### src/rtl/pw_change_ctrl.sv
`default_nettype none
// ============================================================================
// Module   : pw_change_ctrl
// Brief    : Keypad-driven password-change sequencer (verify, new, confirm,
//            commit) that also holds the stored BCD password for the lock.
// Revision : 1.0
// ============================================================================
module pw_change_ctrl #(
    parameter int                   DIGITS      = 6,
    parameter logic [4*DIGITS-1:0]  DEF_PW      = 24'h123456,
    parameter int                   TIMEOUT_CYC = 50000000
) (
    input  logic                    clk,
    input  logic                    rst,
    input  logic                    key_valid,
    input  logic [3:0]              key_code,
    output logic                    change,
    output logic [4*DIGITS-1:0]     pw_out,
    output logic [4*DIGITS-1:0]     entry_buf,
    output logic [2:0]              digit_cnt,
    output logic                    done,
    output logic                    err
);

    localparam int         c_W     = 4 * DIGITS;
    localparam int         c_TW    = (TIMEOUT_CYC > 2) ? $clog2(TIMEOUT_CYC) : 1;
    localparam logic [c_TW-1:0] c_TLAST = c_TW'(TIMEOUT_CYC - 1);
    localparam logic [2:0] c_FULL  = 3'(DIGITS);
    localparam logic [3:0] c_KEY_STAR = 4'd10;
    localparam logic [3:0] c_KEY_HASH = 4'd11;

    localparam logic [1:0] c_ST_IDLE   = 2'd0;
    localparam logic [1:0] c_ST_VERIFY = 2'd1;
    localparam logic [1:0] c_ST_NEW1   = 2'd2;
    localparam logic [1:0] c_ST_NEW2   = 2'd3;

    logic [1:0]      r_state;
    logic [c_W-1:0]  r_buf;
    logic [2:0]      r_cnt;
    logic [c_W-1:0]  r_pw;
    logic [c_W-1:0]  r_new_pw;
    logic [c_TW-1:0] r_tcnt;
    logic            r_change;
    logic            r_done;
    logic            r_err;

    logic [1:0]      w_state_n;
    logic [c_W-1:0]  w_buf_n;
    logic [2:0]      w_cnt_n;
    logic [c_W-1:0]  w_pw_n;
    logic [c_W-1:0]  w_new_pw_n;
    logic [c_TW-1:0] w_tcnt_n;
    logic            w_done_n;
    logic            w_err_n;
    logic            w_clear;
    logic            w_is_digit;
    logic            w_full;

    assign w_is_digit = (key_code <= 4'd9);
    assign w_full     = (r_cnt == c_FULL);

    always_comb begin
        w_state_n  = r_state;
        w_buf_n    = r_buf;
        w_cnt_n    = r_cnt;
        w_pw_n     = r_pw;
        w_new_pw_n = r_new_pw;
        w_tcnt_n   = r_tcnt;
        w_done_n   = 1'b0;
        w_err_n    = 1'b0;
        w_clear    = 1'b0;

        if (r_state == c_ST_IDLE) begin
            w_tcnt_n = '0;
            if (key_valid && key_code == c_KEY_STAR) begin
                w_state_n = c_ST_VERIFY;
                w_clear   = 1'b1;
            end
        end else if (key_valid) begin
            // Any key, even an ignored code, proves the user is still there.
            w_tcnt_n = '0;
            if (w_is_digit) begin
                if (!w_full) begin
                    w_buf_n = {r_buf[c_W-5:0], key_code};
                    w_cnt_n = r_cnt + 3'd1;
                end
            end else if (key_code == c_KEY_STAR) begin
                w_clear = 1'b1;
            end else if (key_code == c_KEY_HASH) begin
                w_clear   = 1'b1;
                w_state_n = c_ST_IDLE;
                if (!w_full) begin
                    w_err_n = 1'b1;
                end else begin
                    case (r_state)
                        c_ST_VERIFY: begin
                            if (r_buf == r_pw) w_state_n = c_ST_NEW1;
                            else               w_err_n   = 1'b1;
                        end
                        c_ST_NEW1: begin
                            w_new_pw_n = r_buf;
                            w_state_n  = c_ST_NEW2;
                        end
                        default: begin
                            if (r_buf == r_new_pw) begin
                                w_pw_n   = r_new_pw;
                                w_done_n = 1'b1;
                            end else begin
                                w_err_n  = 1'b1;
                            end
                        end
                    endcase
                end
            end
        end else if (r_tcnt == c_TLAST) begin
            w_err_n   = 1'b1;
            w_state_n = c_ST_IDLE;
            w_clear   = 1'b1;
            w_tcnt_n  = '0;
        end else begin
            w_tcnt_n = r_tcnt + 1'b1;
        end

        if (w_clear) begin
            w_buf_n = '0;
            w_cnt_n = 3'd0;
        end
    end

    always_ff @(posedge clk or posedge rst) begin
        if (rst) begin
            r_state  <= c_ST_IDLE;
            r_buf    <= '0;
            r_cnt    <= 3'd0;
            r_pw     <= DEF_PW;
            r_new_pw <= '0;
            r_tcnt   <= '0;
            r_change <= 1'b0;
            r_done   <= 1'b0;
            r_err    <= 1'b0;
        end else begin
            r_state  <= w_state_n;
            r_buf    <= w_buf_n;
            r_cnt    <= w_cnt_n;
            r_pw     <= w_pw_n;
            r_new_pw <= w_new_pw_n;
            r_tcnt   <= w_tcnt_n;
            r_change <= (w_state_n != c_ST_IDLE);
            r_done   <= w_done_n;
            r_err    <= w_err_n;
        end
    end

    assign change    = r_change;
    assign pw_out    = r_pw;
    assign entry_buf = r_buf;
    assign digit_cnt = r_cnt;
    assign done      = r_done;
    assign err       = r_err;

endmodule
`default_nettype wire

### config.mk
export PLATFORM = ihp-sg13g2
export DESIGN_NAME = pw_change_ctrl
export DESIGN_NICKNAME = d
export VERILOG_FILES = /design/src/rtl/pw_change_ctrl.sv
export SDC_FILE = /design/constraint.sdc
export NUM_CORES = 1
export LEC_CHECK = 0
export ABC_AREA = 1
export BUFFER_PORTS_ARGS = -buffer_cell sg13g2_buf_2
export CAP_MARGIN = 20
export CORE_UTILIZATION = 58
export DETAILED_ROUTE_END_ITERATION = 8
export GPL_ROUTABILITY_DRIVEN = 0
export PLACE_DENSITY = 0.94
export SKIP_CTS_REPAIR_TIMING = 1
export SLEW_MARGIN = 10
export SYNTH_ARGS = -nofsm -noshare
export SYNTH_HDL_FRONTEND = slang
export SYNTH_SLANG_ARGS = --single-unit
### constraint.sdc
create_clock -name clk -period 3.5 [get_ports clk]
set_input_delay 0.7 -clock clk [delete_from_list [all_inputs] [get_ports clk]]
set_output_delay 0.7 -clock clk [all_outputs]
set_load 0.01 [all_outputs]
Word level (Yosys, flattened, before mapping)
Cells that the tools add are included.
W data, S select, Z words.
{"block": "totals", "reg_bits": 106, "input_bits": 7, "out_inout_bits": 54, "elab_cells": 82}
{"block": "op_classes", "add_sub_neg": 2, "order_cmp": 1, "eq_ne": 10, "n_mux": 47, "bitwise_logic": 4, "n_reduce_logical": 9}
{"op": "$mux W24", "n": 5}
{"op": "$mux W26", "n": 3}
{"op": "$eq A24 B24 Y1", "n": 2}
{"op": "$add A26 B1 Y26 const B", "n": 1}
{"op": "$eq A26 B26 Y1 const B", "n": 1}
{"op": "$mux W1", "n": 23}
{"op": "$mux W2", "n": 9}
{"op": "$mux W3", "n": 5}
{"op": "$eq A4 B4 Y1 const B", "n": 2}
{"op": "$reduce_and A8 Y1", "n": 1}
{"op": "$reduce_and A7 Y1", "n": 1}
{"op": "$reduce_bool A2 Y1", "n": 3}
{"op": "$le A4 B4 Y1 const B", "n": 1}
{"op": "$ne A2 B2 Y1 const B", "n": 2}
{"op": "$not A1 Y1", "n": 4}
{"op": "$pmux W2 S2", "n": 1}
{"op": "$reduce_and A4 Y1", "n": 1}
{"op": "$add A3 B1 Y3 const B", "n": 1}
{"op": "$eq A3 B3 Y1 const B", "n": 1}
{"op": "$eq A2 B1 Y1 const B", "n": 1}
{"op": "$eq A2 B2 Y1 const B", "n": 1}
{"op": "$logic_not A2 Y1", "n": 1}
{"op": "$pmux W1 S2", "n": 1}
{"op": "$reduce_or A2 Y1", "n": 1}
{"op": "$logic_and A1 B1 Y1", "n": 1}

Depth between registers and ports, before layout
Gate-level depths: netlist of the first run.
{"block": "depth", "depth_word": 10, "depth_mapped": 12}

Worst setup path after synthesis of the first run
Ideal clock, no wire load.
{"block": "synth_path", "path_type": "input port to flip-flop", "startpoint": "input port key_code[1]", "endpoint": "register r_new_pw[0]", "setup_time_ps": 130, "arrival_ps": 1670, "required_time_ps": 3370, "setup_slack_ps": 1700, "path_stages": 10, "n_path_buf": 2, "path_cell_list": "inv_1 > nor3_1 > nand2_1 > nor2_1 > inv_1 > nor2_1 > nand2_1 > buf_1 > buf_1 > o21ai_1"}
{"block": "synth_between", "elab_chain_len": 3}
{"item": "start, declared", "line_no": "16", "source": "input logic [3:0] key_code,"}
{"item": "$le A4 B4 Y1 or $eq A4 B4 Y1 (tied branches)", "line_no": "59, 87"}
{"item": "$not A1 Y1 (no line)"}
{"item": "$reduce_and A7 Y1 (no line) (*)"}
{"item": "end signal, assigned", "line_no": "146", "source": "r_new_pw <= w_new_pw_n;"}
{"item": "end, declared", "line_no": "41", "source": "logic [c_W-1:0] r_new_pw;"}
Every way passes the cells marked *; elsewhere a longest branch is shown, timed or not.
A chain may end at the register's enable or synchronous reset.

Final worst setup path of the first run
{"block": "layout_path", "startpoint": "register r_buf[18], in the netlist entry_buf[18]", "endpoint": "register r_pw[15], in the netlist pw_out[15]"}
{"block": "layout_between", "elab_chain_len": 2}
{"item": "start, declared", "line_no": "38", "source": "logic [c_W-1:0] r_buf;"}
{"item": "start signal, assigned", "line_no": "143", "source": "r_buf <= w_buf_n;"}
{"item": "$eq A24 B24 Y1", "line_no": "105", "source": "if (r_buf == r_new_pw) begin"}
{"item": "$reduce_and A8 Y1 (no line)"}
{"item": "end signal, assigned", "line_no": "145", "source": "r_pw <= w_pw_n;"}
{"item": "end, declared", "line_no": "40", "source": "logic [c_W-1:0] r_pw;"}
Every way passes these cells.

==> results of run 1 <==
==> per-layer routing <==
| metal | vias up | global-route usage [%] | share of wire (%) |
|---|---|---|---|
| Metal4 | 17 | 0.920 | 10 |
| Metal3 | 297 | 13.7 | 38 |
| Metal1 | 2123 | - | - |
| Metal2 | 2036 | 27.6 | 51 |
| Metal5 | - | 0 | 0.65 |
==> cells by family (layout without fill, tap and decap cells) <==
logic type / after synthesis / after routing / synth area share, %
flip-flops: 106 / 106 / 57.7
XOR/XNOR: 22 / 22 / 3.55
AND/OR/NAND/NOR: 204 / 204 / 18.9
buffers and inverters: 111 / 213 / 7.10
multiplexers: 4 / 4 / 0.807
AO/OA/AOI/OAI: 112 / 112 / 11.9
==> stage by stage <==
step / cells / area [sq um] / setup WS, ns / power [mW] / utilization, %
after floorplan: 559 / 9000 / 0.770 / 2.13 / -
after CTS: 661 / 10100 / 1.24 / 2.98 / 67.5
final: 661 / 10100 / 1.18 / 2.98 / 67.5
after detailed placement: 638 / 9680 / 1.10 / 2.34 / 64.6
after global routing: 661 / 10100 / 1.02 / 3.08 / 67.5
after global placement: 638 / 9680 / 1.20 / 2.32 / 64.6
==> synth_stat cells (all sizes together) <==
master	count
dfrbpq	106
inv	93
nand2	93
o21ai	79
nor2	42
nor3	28
a22oi	20
buf	18
xnor2	18
nand4	15
a21oi	8
nand3	8
nor2b	6
mux2	4
nand2b	4
nor4	4
xor2	4
a221oi	3
a21o	2
and2	1
and4	1
nand3b	1
or3	1
==> flip-flops by register name, indices dropped and copies added, names as in the netlist, 2 cells and up <==
signal / cells
r_new_pw: 24
pw_out: 24
r_state: 2
entry_buf: 24
r_tcnt: 26
digit_cnt: 3
==> final timing paths <==
check | from | cells after the start | slack, ns | to
hold / removal | r_tcnt[23]$_DFF_PP0_ | 2 | 0.29 | r_tcnt[23]$_DFF_PP0_
setup / recovery | entry_buf[18]$_DFFE_PP0P_ | 10 | 1.18 | pw_out[15]$_DFFE_PP0P_
setup reg to reg | entry_buf[18]$_DFFE_PP0P_ | 10 | 1.18 | pw_out[15]$_DFFE_PP0P_
hold reg to reg | r_tcnt[23]$_DFF_PP0_ | 2 | 0.29 | r_tcnt[23]$_DFF_PP0_
max in group asynchronous | rst | 6 | 1.93 | entry_buf[16]$_DFFE_PP0P_
min in group asynchronous | rst | 2 | 0.70 | pw_out[7]$_DFFE_PP0P_
==> worst min-delay path, cell delays in order, from the launching register on <==
cell and delay [ns]:
dfrbpq_1 0.18, a21oi_1 0.05, nor2b_1 0.03
==> report_power, final <==
group	switching (mW)	internal (mW)	total [mW]
Clock	0.290	0.350	0.641
Combinational	0.265	0.168	0.433
Sequential	0.106	1.80	1.90
Total	0.661	2.31	2.98
==> area by class of cell <==
cell class              instances  area [sq um]
clock buffers                  17           392
fillers                       678          4870
multi-input cells             342          3170
clock inverters                 6          32.7
flip-flops and latches        106          5190
inverters                      93           508
repair buffers                 97           813
==> impl_metrics.ini, run 1 <==
[drt]
route.metal3.wl_um = 7080
viasPerCell = 6.77
drt_wl_total_um = 18600
avgRoutedWirePerCell_um = 28.1
wl_metal2_um = 9470
route.metal4.wl_um = 1880
first_pass_iters = 5
ant_nets = 0
num_vias = 4473
drt_drc_violations_left = 0
drt_iter0_drc = 504

[timing]
timing.final.crit_share_pct = 66.3
setup_viol_count_final = 0
fin_crit_ns = 2.32
hold_viol_final = 0
finalClockSkew_ns = 0.00443
maxSlewHeadroom_pct = 83.9
fmax_ghz = 0.431
fin_setup_tns_ns = 0
worst_slew_pin_slew_ns = 0.403
grt_setup_unrepaired = no
fin_hold_ws_ns = 0.290
slew_violations = 0
drv_fanout = 1

[critical_path]
required_ns = 3.72
max_stage_delay_ns = 0.44
end_kind = register
critPathTopFamily = simple AND/OR/NAND/NOR gates
crit_buf_inv = 3
cp_max_fo = 8
cp_cell_sequence = inv_1 -> a22oi_1 -> nand4_1 -> nor2_1 -> nand4_1 -> nor4_1 -> nand4_1 -> buf_1 -> buf_1 -> mux2_1
path_class = register to register
cp-start-kind = register
crit_slowest_cell = nand4_1
cp.arrival_ns = 2.54
cp_common_cell = nand4_1

[status]
violations = fanout limit
status = complete, but fails checks

[global_routing]
grt_usage_pct = 10.1
grt_pass1_vias = 4298
antenna_found_initial = 0
grt_max_degree = 17
grt_pass1_wl_um = 29600
overflow = 0

[run]
max_cap_violations = 0

[synth]
synth-seq-area-share_pct = 57.7
postSynthAreaPerCell_sq_um = 16.1
syn_area_sq_mm = 0.00900
synth_largest_area_cell = dfrbpq_1
synth_seq_cells = 106
synthTopCellsByArea = dfrbpq_1 (58%), o21ai_1 (8.0%), nand2_1 (7.3%)
synth.top_cell.area_share_pct = 57.7
postSynthNetCount = 566
synthCells = 559
yosysWarningCount = 1
yosysUniqueCellTypes = 28

[placement]
dp_hpwl_um = 14100
port_buffers = 60

[floorplanning]
tapCellCount = 0
fp.dieW_um = 160
start_util_pct = 60.1
num_rows = 32
pin_count = 61
coreArea_sq_mm = 0.0150
fp.dieArea_sq_mm = 0.0255
die_h_um = 160

[finish]
nNetsFinal = 664
insertedDiodeCount = 0
layout-drive-gt1-share_pct = 13.2
final_cell_mix = dfrbpq_1 (106), inv_1 (98), nand2_1 (90)
area_delta_synth_final_pct = 12.3
final_common_cell = dfrbpq_1

[power_and_ir_drop]
ir_drop_v = 0.00522
power_density_mw_per_mm2 = 294
p_leak_nw = 364

[clock_tree]
cts_made_buffers = 17
htreeDepth = 4
cts.clk_slew.worst_paths_ns = 0.04
insertion_delay_ns = 0.34
cts_num_sinks = 106
cts_tree = built
clockBufferDepth = 2
cts_root_buf = buf_4

[worst_hold_path]
worstHoldPathType = register to register
No activity file was read; power rests on OpenSTA's default activity.
==> run 2: changes to the inputs <==
- ABC_AREA: 1 -> 0
- clock period: 3.5 -> 2.4 ns (I/O delays scaled with it)
==> impl_metrics.ini, run 2 <==
[drt]
drt_drc_violations_left = 0
drt_wl_total_um = 17800
avgRoutedWirePerCell_um = 30.7
num_vias = 3909
drt_iter0_drc = 365
first_pass_iters = 4
viasPerCell = 6.73
ant_nets = 0

[global_routing]
overflow = 0
grt_max_degree = 17
grt_pass1_wl_um = 28100
antenna_found_initial = 0
grt_usage_pct = 9.45
grt_pass1_vias = 3950

[floorplanning]
fp.dieW_um = 163
fp.dieArea_sq_mm = 0.0264
num_rows = 33
coreArea_sq_mm = 0.0159
tapCellCount = 0
die_h_um = 163
start_util_pct = 59.5
pin_count = 61

[placement]
place_area_sq_mm = 0.00995
dp_cells = 558
port_buffers = 60
pre_cts_ws_ns = 0.639
dp_hpwl_um = 13600

[synth]
synth_xor_area_share_pct = 12.0
yosysWarningCount = 1
synth.top_cell.area_share_pct = 55.0
synth-seq-area-share_pct = 55.0
synthTopCellsByCount = dfrbpq_1 (106), nand2_1 (55), mux2_1 (48)
synth_mux_area_share_pct = 9.23
yosysUniqueCellTypes = 30
syn_area_sq_mm = 0.00944
synthCells = 484
postSynthNetCount = 491
postSynthAreaPerCell_sq_um = 19.5
synth-simple-area-share_pct = 15.5
synth_comb_area_leader = simple AND/OR/NAND/NOR gates
synth_largest_area_cell = dfrbpq_1
synth_ff_type = dfrbpq_1
synth_compound_area_share_pct = 3.50
synth_most_common_cell = dfrbpq_1
synthTopCellsByArea = dfrbpq_1 (55%), mux2_1 (9.2%), xor2_1 (7.1%)
synth_seq_cells = 106

[clock_tree]
insertion_delay_ns = 0.34
cts_tree = built
cts_num_sinks = 106
cts_root_buf = buf_4
cts_made_buffers = 17
clockBufferDepth = 2
cts.clk_slew.worst_paths_ns = 0.04
htreeDepth = 4

[power_and_ir_drop]
p_leak_nw = 407
power_density_mw_per_mm2 = 444
ir_drop_v = 0.00424
finalPower_mw = 4.61

[finish]
final_util_pct = 65.4
area_delta_synth_final_pct = 9.86
design_area_sq_mm = 0.0104
n_fill_cell = 715
regMostFlops = r_tcnt
layout-drive-gt1-share_pct = 13.9
nNetsFinal = 584
insertedDiodeCount = 0
finalNonFillerCells = 581
final_cell_mix = dfrbpq_1 (106), buf_2 (61), nand2_1 (55)
largest_reg_flops = 26
final_common_cell = dfrbpq_1

[status]
status = complete, but fails checks
violations = fanout limit

[worst_hold_path]
hold_end = r_tcnt[0]$_DFF_PP0_
min-delay-start = r_tcnt[0]$_DFF_PP0_
worstHoldPathType = register to register
min_path_cells = 1

[run]
max_cap_violations = 0

[timing]
fin_crit_ns = 1.85
hold_viol_final = 0
drv_fanout = 1
setup_ws_ns = 0.549
worst_slew_pin_slew_ns = 0.380
finalClockSkew_ns = 0.00641
setup_viol_count_final = 0
timing.final.crit_share_pct = 77.1
maxSlewHeadroom_pct = 84.8
slew_violations = 0
grt_setup_unrepaired = no
fmax_ghz = 0.540
fin_setup_tns_ns = 0
fin_hold_ws_ns = 0.319

[critical_path]
cp-start-kind = register
rrSetupSlack_ns = 0.55
cp.arrival_ns = 2.07
cp_max_fo = 8
worstRegToRegCells = 7
required_ns = 2.62
path_class = register to register
worstReg2RegStart = entry_buf[12]$_DFFE_PP0P_
timing.rr.end = pw_out[21]$_DFFE_PP0P_
end_kind = register
==> run 2: changes by cell type after synthesis, sizes merged, moves of 14 or more <==
cell   change
mux2      +44
o21ai     -75
nor3      -23
nand2     -38
a21oi     +19
a22oi     -19
xnor2     +14
inv       -67
xor2      +42
==> run 2: cell families (layout without fill, tap and decap cells) <==
kind of cell	after synthesis	count (layout)
xor+xnor	78	78
mux	48	48
flops	106	106
compound gates	35	35
simple gates	168	168
buf+inv	49	146
==> run 2: how the worst max path moves through the flow <==
stage	from	to	slack [ns]	depth (start not counted)
2_1_floorplan	rst	change$_DFF_PP0_	0.78	1
3_3_place_gp	key_code[2]	pw_out[13]$_DFFE_PP1P_	0.68	6
3_5_place_dp	key_code[2]	pw_out[21]$_DFFE_PP0P_	0.64	6
4_1_cts	entry_buf[12]$_DFFE_PP0P_	pw_out[14]$_DFFE_PP0P_	0.61	7
5_1_grt	entry_buf[12]$_DFFE_PP0P_	pw_out[13]$_DFFE_PP1P_	0.45	7
6_report	entry_buf[12]$_DFFE_PP0P_	pw_out[21]$_DFFE_PP0P_	0.55	7
==> run 2: layer usage <==
layer | share of wire (%) | vias up | global-route usage (%) | routed length (um)
Metal2 | 53 | 1828 | 25.6 | 9470
Metal1 | - | 1898 | - | -
Metal5 | 0.46 | - | 0 | 82
Metal4 | 6.4 | 11 | 0.330 | 1150
Metal3 | 40 | 172 | 13.3 | 7140
==> run 2: worst max-delay path, cell delays in order, from the launching register on <==
cell	delay, ns
dfrbpq_1	0.28
xor2_1	0.13
nor4_1	0.20
nand3_1	0.13
nor4_1	0.24
and3_1	0.28
buf_1	0.26
mux2_1	0.22
==> run 2: layout make-up <==
| cell class | count | area (sq um) | area share (%) |
|---|---|---|---|
| Inverter | 26 | 143 | 1.38 |
| Clock buffer | 17 | 392 | 3.78 |
| Timing Repair Buffer | 97 | 815 | 7.86 |
| Sequential cell | 106 | 5190 | 50.1 |
| Clock inverter | 6 | 32.7 | 0.315 |
| Multi-Input combinational cell | 329 | 3800 | 36.6 |
==> run 2: power breakdown <==
part / switching, mW / internal (mW) / total [mW]
logic: 0.424 / 0.352 / 0.776
clock network: 0.419 / 0.511 / 0.930
registers: 0.231 / 2.67 / 2.90
==> run 3: changes to the inputs <==
- ABC_AREA: 0 -> 1
- CORE_UTILIZATION: 58 -> 52
- PLACE_DENSITY: 0.94 -> 0.9
- clock period: 2.4 -> 1.57 ns (I/O delays scaled with it)
==> impl_metrics.ini, run 3 (synthesis gave the netlist of run 1 again) <==
[status]
status = complete, but fails checks
violations = fanout limit, setup timing

[critical_path]
cp.arrival_ns = 1.93
path_class = register to register
required_ns = 1.79
cp_max_fo = 8
cp-start-kind = register
end_kind = register

[finish]
final_util_pct = 65.6
finalNonFillerCells = 748
layout-drive-gt1-share_pct = 20.2
nNetsFinal = 742
largest_reg_flops = 26
insertedDiodeCount = 0
n_fill_cell = 810
final_common_cell = buf_1
final_cell_mix = buf_1 (101), dfrbpq_1 (94), inv_1 (89)
area_delta_synth_final_pct = 22.8
design_area_sq_mm = 0.0110
regMostFlops = r_tcnt

[power_and_ir_drop]
comb_power_share_pct = 17.8
ir_drop_v = 0.00903
switching_share_pct = 22.9
pwr-share-seq_pct = 60.1
power_density_mw_per_mm2 = 628
finalPower_mw = 6.94
p_clk_share_pct = 22.1
p_int_mw = 5.35
p_leak_nw = 427
p_sw_mw = 1.59

[clock_tree]
clockBufferDepth = 2
insertion_delay_ns = 0.35
cts_made_buffers = 17
cts.clk_slew.worst_paths_ns = 0.04
cts_root_buf = buf_4
htreeDepth = 4
cts_num_sinks = 106
cts_tree = built

[floorplanning]
fp.dieArea_sq_mm = 0.0277
tapCellCount = 0
die_h_um = 167
start_util_pct = 53.4
fp.dieW_um = 167
num_rows = 34
pin_count = 61
coreArea_sq_mm = 0.0168

[timing]
drv_fanout = 1
slew_violations = 0
fmax_ghz = 0.586
fin_setup_tns_ns = -2.65
worst_slew_pin_slew_ns = 0.246
setup_viol_count_final = 32
setup_ws_ns = -0.137
hold_viol_final = 0
grt_setup_unrepaired = yes
maxSlewHeadroom_pct = 90.2
finalClockSkew_ns = 0.0114
fin_hold_ws_ns = 0.155
fin_crit_ns = 1.71
timing.final.crit_share_pct = 109

[global_routing]
grt_max_degree = 17
overflow = 0
antenna_found_initial = 0
grt_usage_pct = 9.38
grt_pass1_vias = 4351
grt_pass1_wl_um = 29900

[drt]
ant_nets = 0
drt_wl_total_um = 20300
num_vias = 4753
avgRoutedWirePerCell_um = 27.2
viasPerCell = 6.35
drt_drc_violations_left = 0
first_pass_iters = 5
drt_iter0_drc = 344

[placement]
place_area_sq_mm = 0.0102
pre_cts_ws_ns = -0.0666
dp_hpwl_um = 15100
dp_cells = 698
port_buffers = 60

[worst_hold_path]
worstHoldPathType = input pin to register

[run]
max_cap_violations = 0
[run 3: cell count changes in the layout (fill, tap and decap cells not counted), sizes merged, moves of 23 or more]
cell	previous run	this run
nand2	55	93
buf	114	201
nor3	5	28
xor2	46	4
inv	32	99
mux2	48	4
o21ai	4	79
[run 3: final timing paths]
path | cells past startpoint | start | endpoint | slack (ns)
min in group asynchronous | 2 | rst | entry_buf[17]$_DFFE_PP0P_ | 0.25
worst min-delay path | 3 | key_code[2] | entry_buf[2]$_DFFE_PP0P_ | 0.16
worst max-delay path | 11 | entry_buf[4]$_DFFE_PP0P_ | pw_out[0]$_DFFE_PP0P_ | -0.14
max in group asynchronous | 4 | rst | pw_out[16]$_DFFE_PP0P_ | 0.81
worst min register to register | 2 | r_tcnt[23]$_DFF_PP0_ | r_tcnt[23]$_DFF_PP0_ | 0.28
worst max register to register | 11 | entry_buf[4]$_DFFE_PP0P_ | pw_out[0]$_DFFE_PP0P_ | -0.14
[run 3: power groups by stage]
stage | sequential [mW] | combinational, mW | clock, mW
3_3_place_gp | 4.18 | 1.09 | 0
5_1_grt | 4.19 | 1.35 | 1.64
3_5_place_dp | 4.19 | 1.14 | 0
2_1_floorplan | 4.25 | 0.497 | 0
6_report | 4.17 | 1.24 | 1.53
4_1_cts | 4.15 | 1.15 | 1.54
[run 3: worst max-delay path, stage by stage (launching register included)]
cell and delay (ns):
dfrbpq_2 0.20, inv_2 0.03, a22oi_1 0.13, nand4_1 0.15, nor2_1 0.12, nand4_1 0.18
nor4_2 0.20, nand4_1 0.19, buf_4 0.16, buf_1 0.10, nand2_1 0.06, o21ai_1 0.07
[run 3: layout make-up]
cell class | instances | area (sq um) | share of cell area [%]
timing repair buffer | 175 | 1540 | 14.0
multi-input combinational | 342 | 3270 | 29.6
sequential | 106 | 5210 | 47.2
clock buffer | 26 | 457 | 4.14
clock inverter | 6 | 32.7 | 0.296
inverter | 93 | 528 | 4.78
[run 3: routing by layer]
| metal | vias up | wire [um] | global-route usage (%) |
|---|---|---|---|
| Metal5 | - | 0 | 0 |
| Metal1 | 2286 | - | - |
| Metal2 | 2234 | 11000 | 26.0 |
| Metal3 | 233 | 7830 | 12.8 |
| Metal4 | 0 | 1530 | 0.393 |
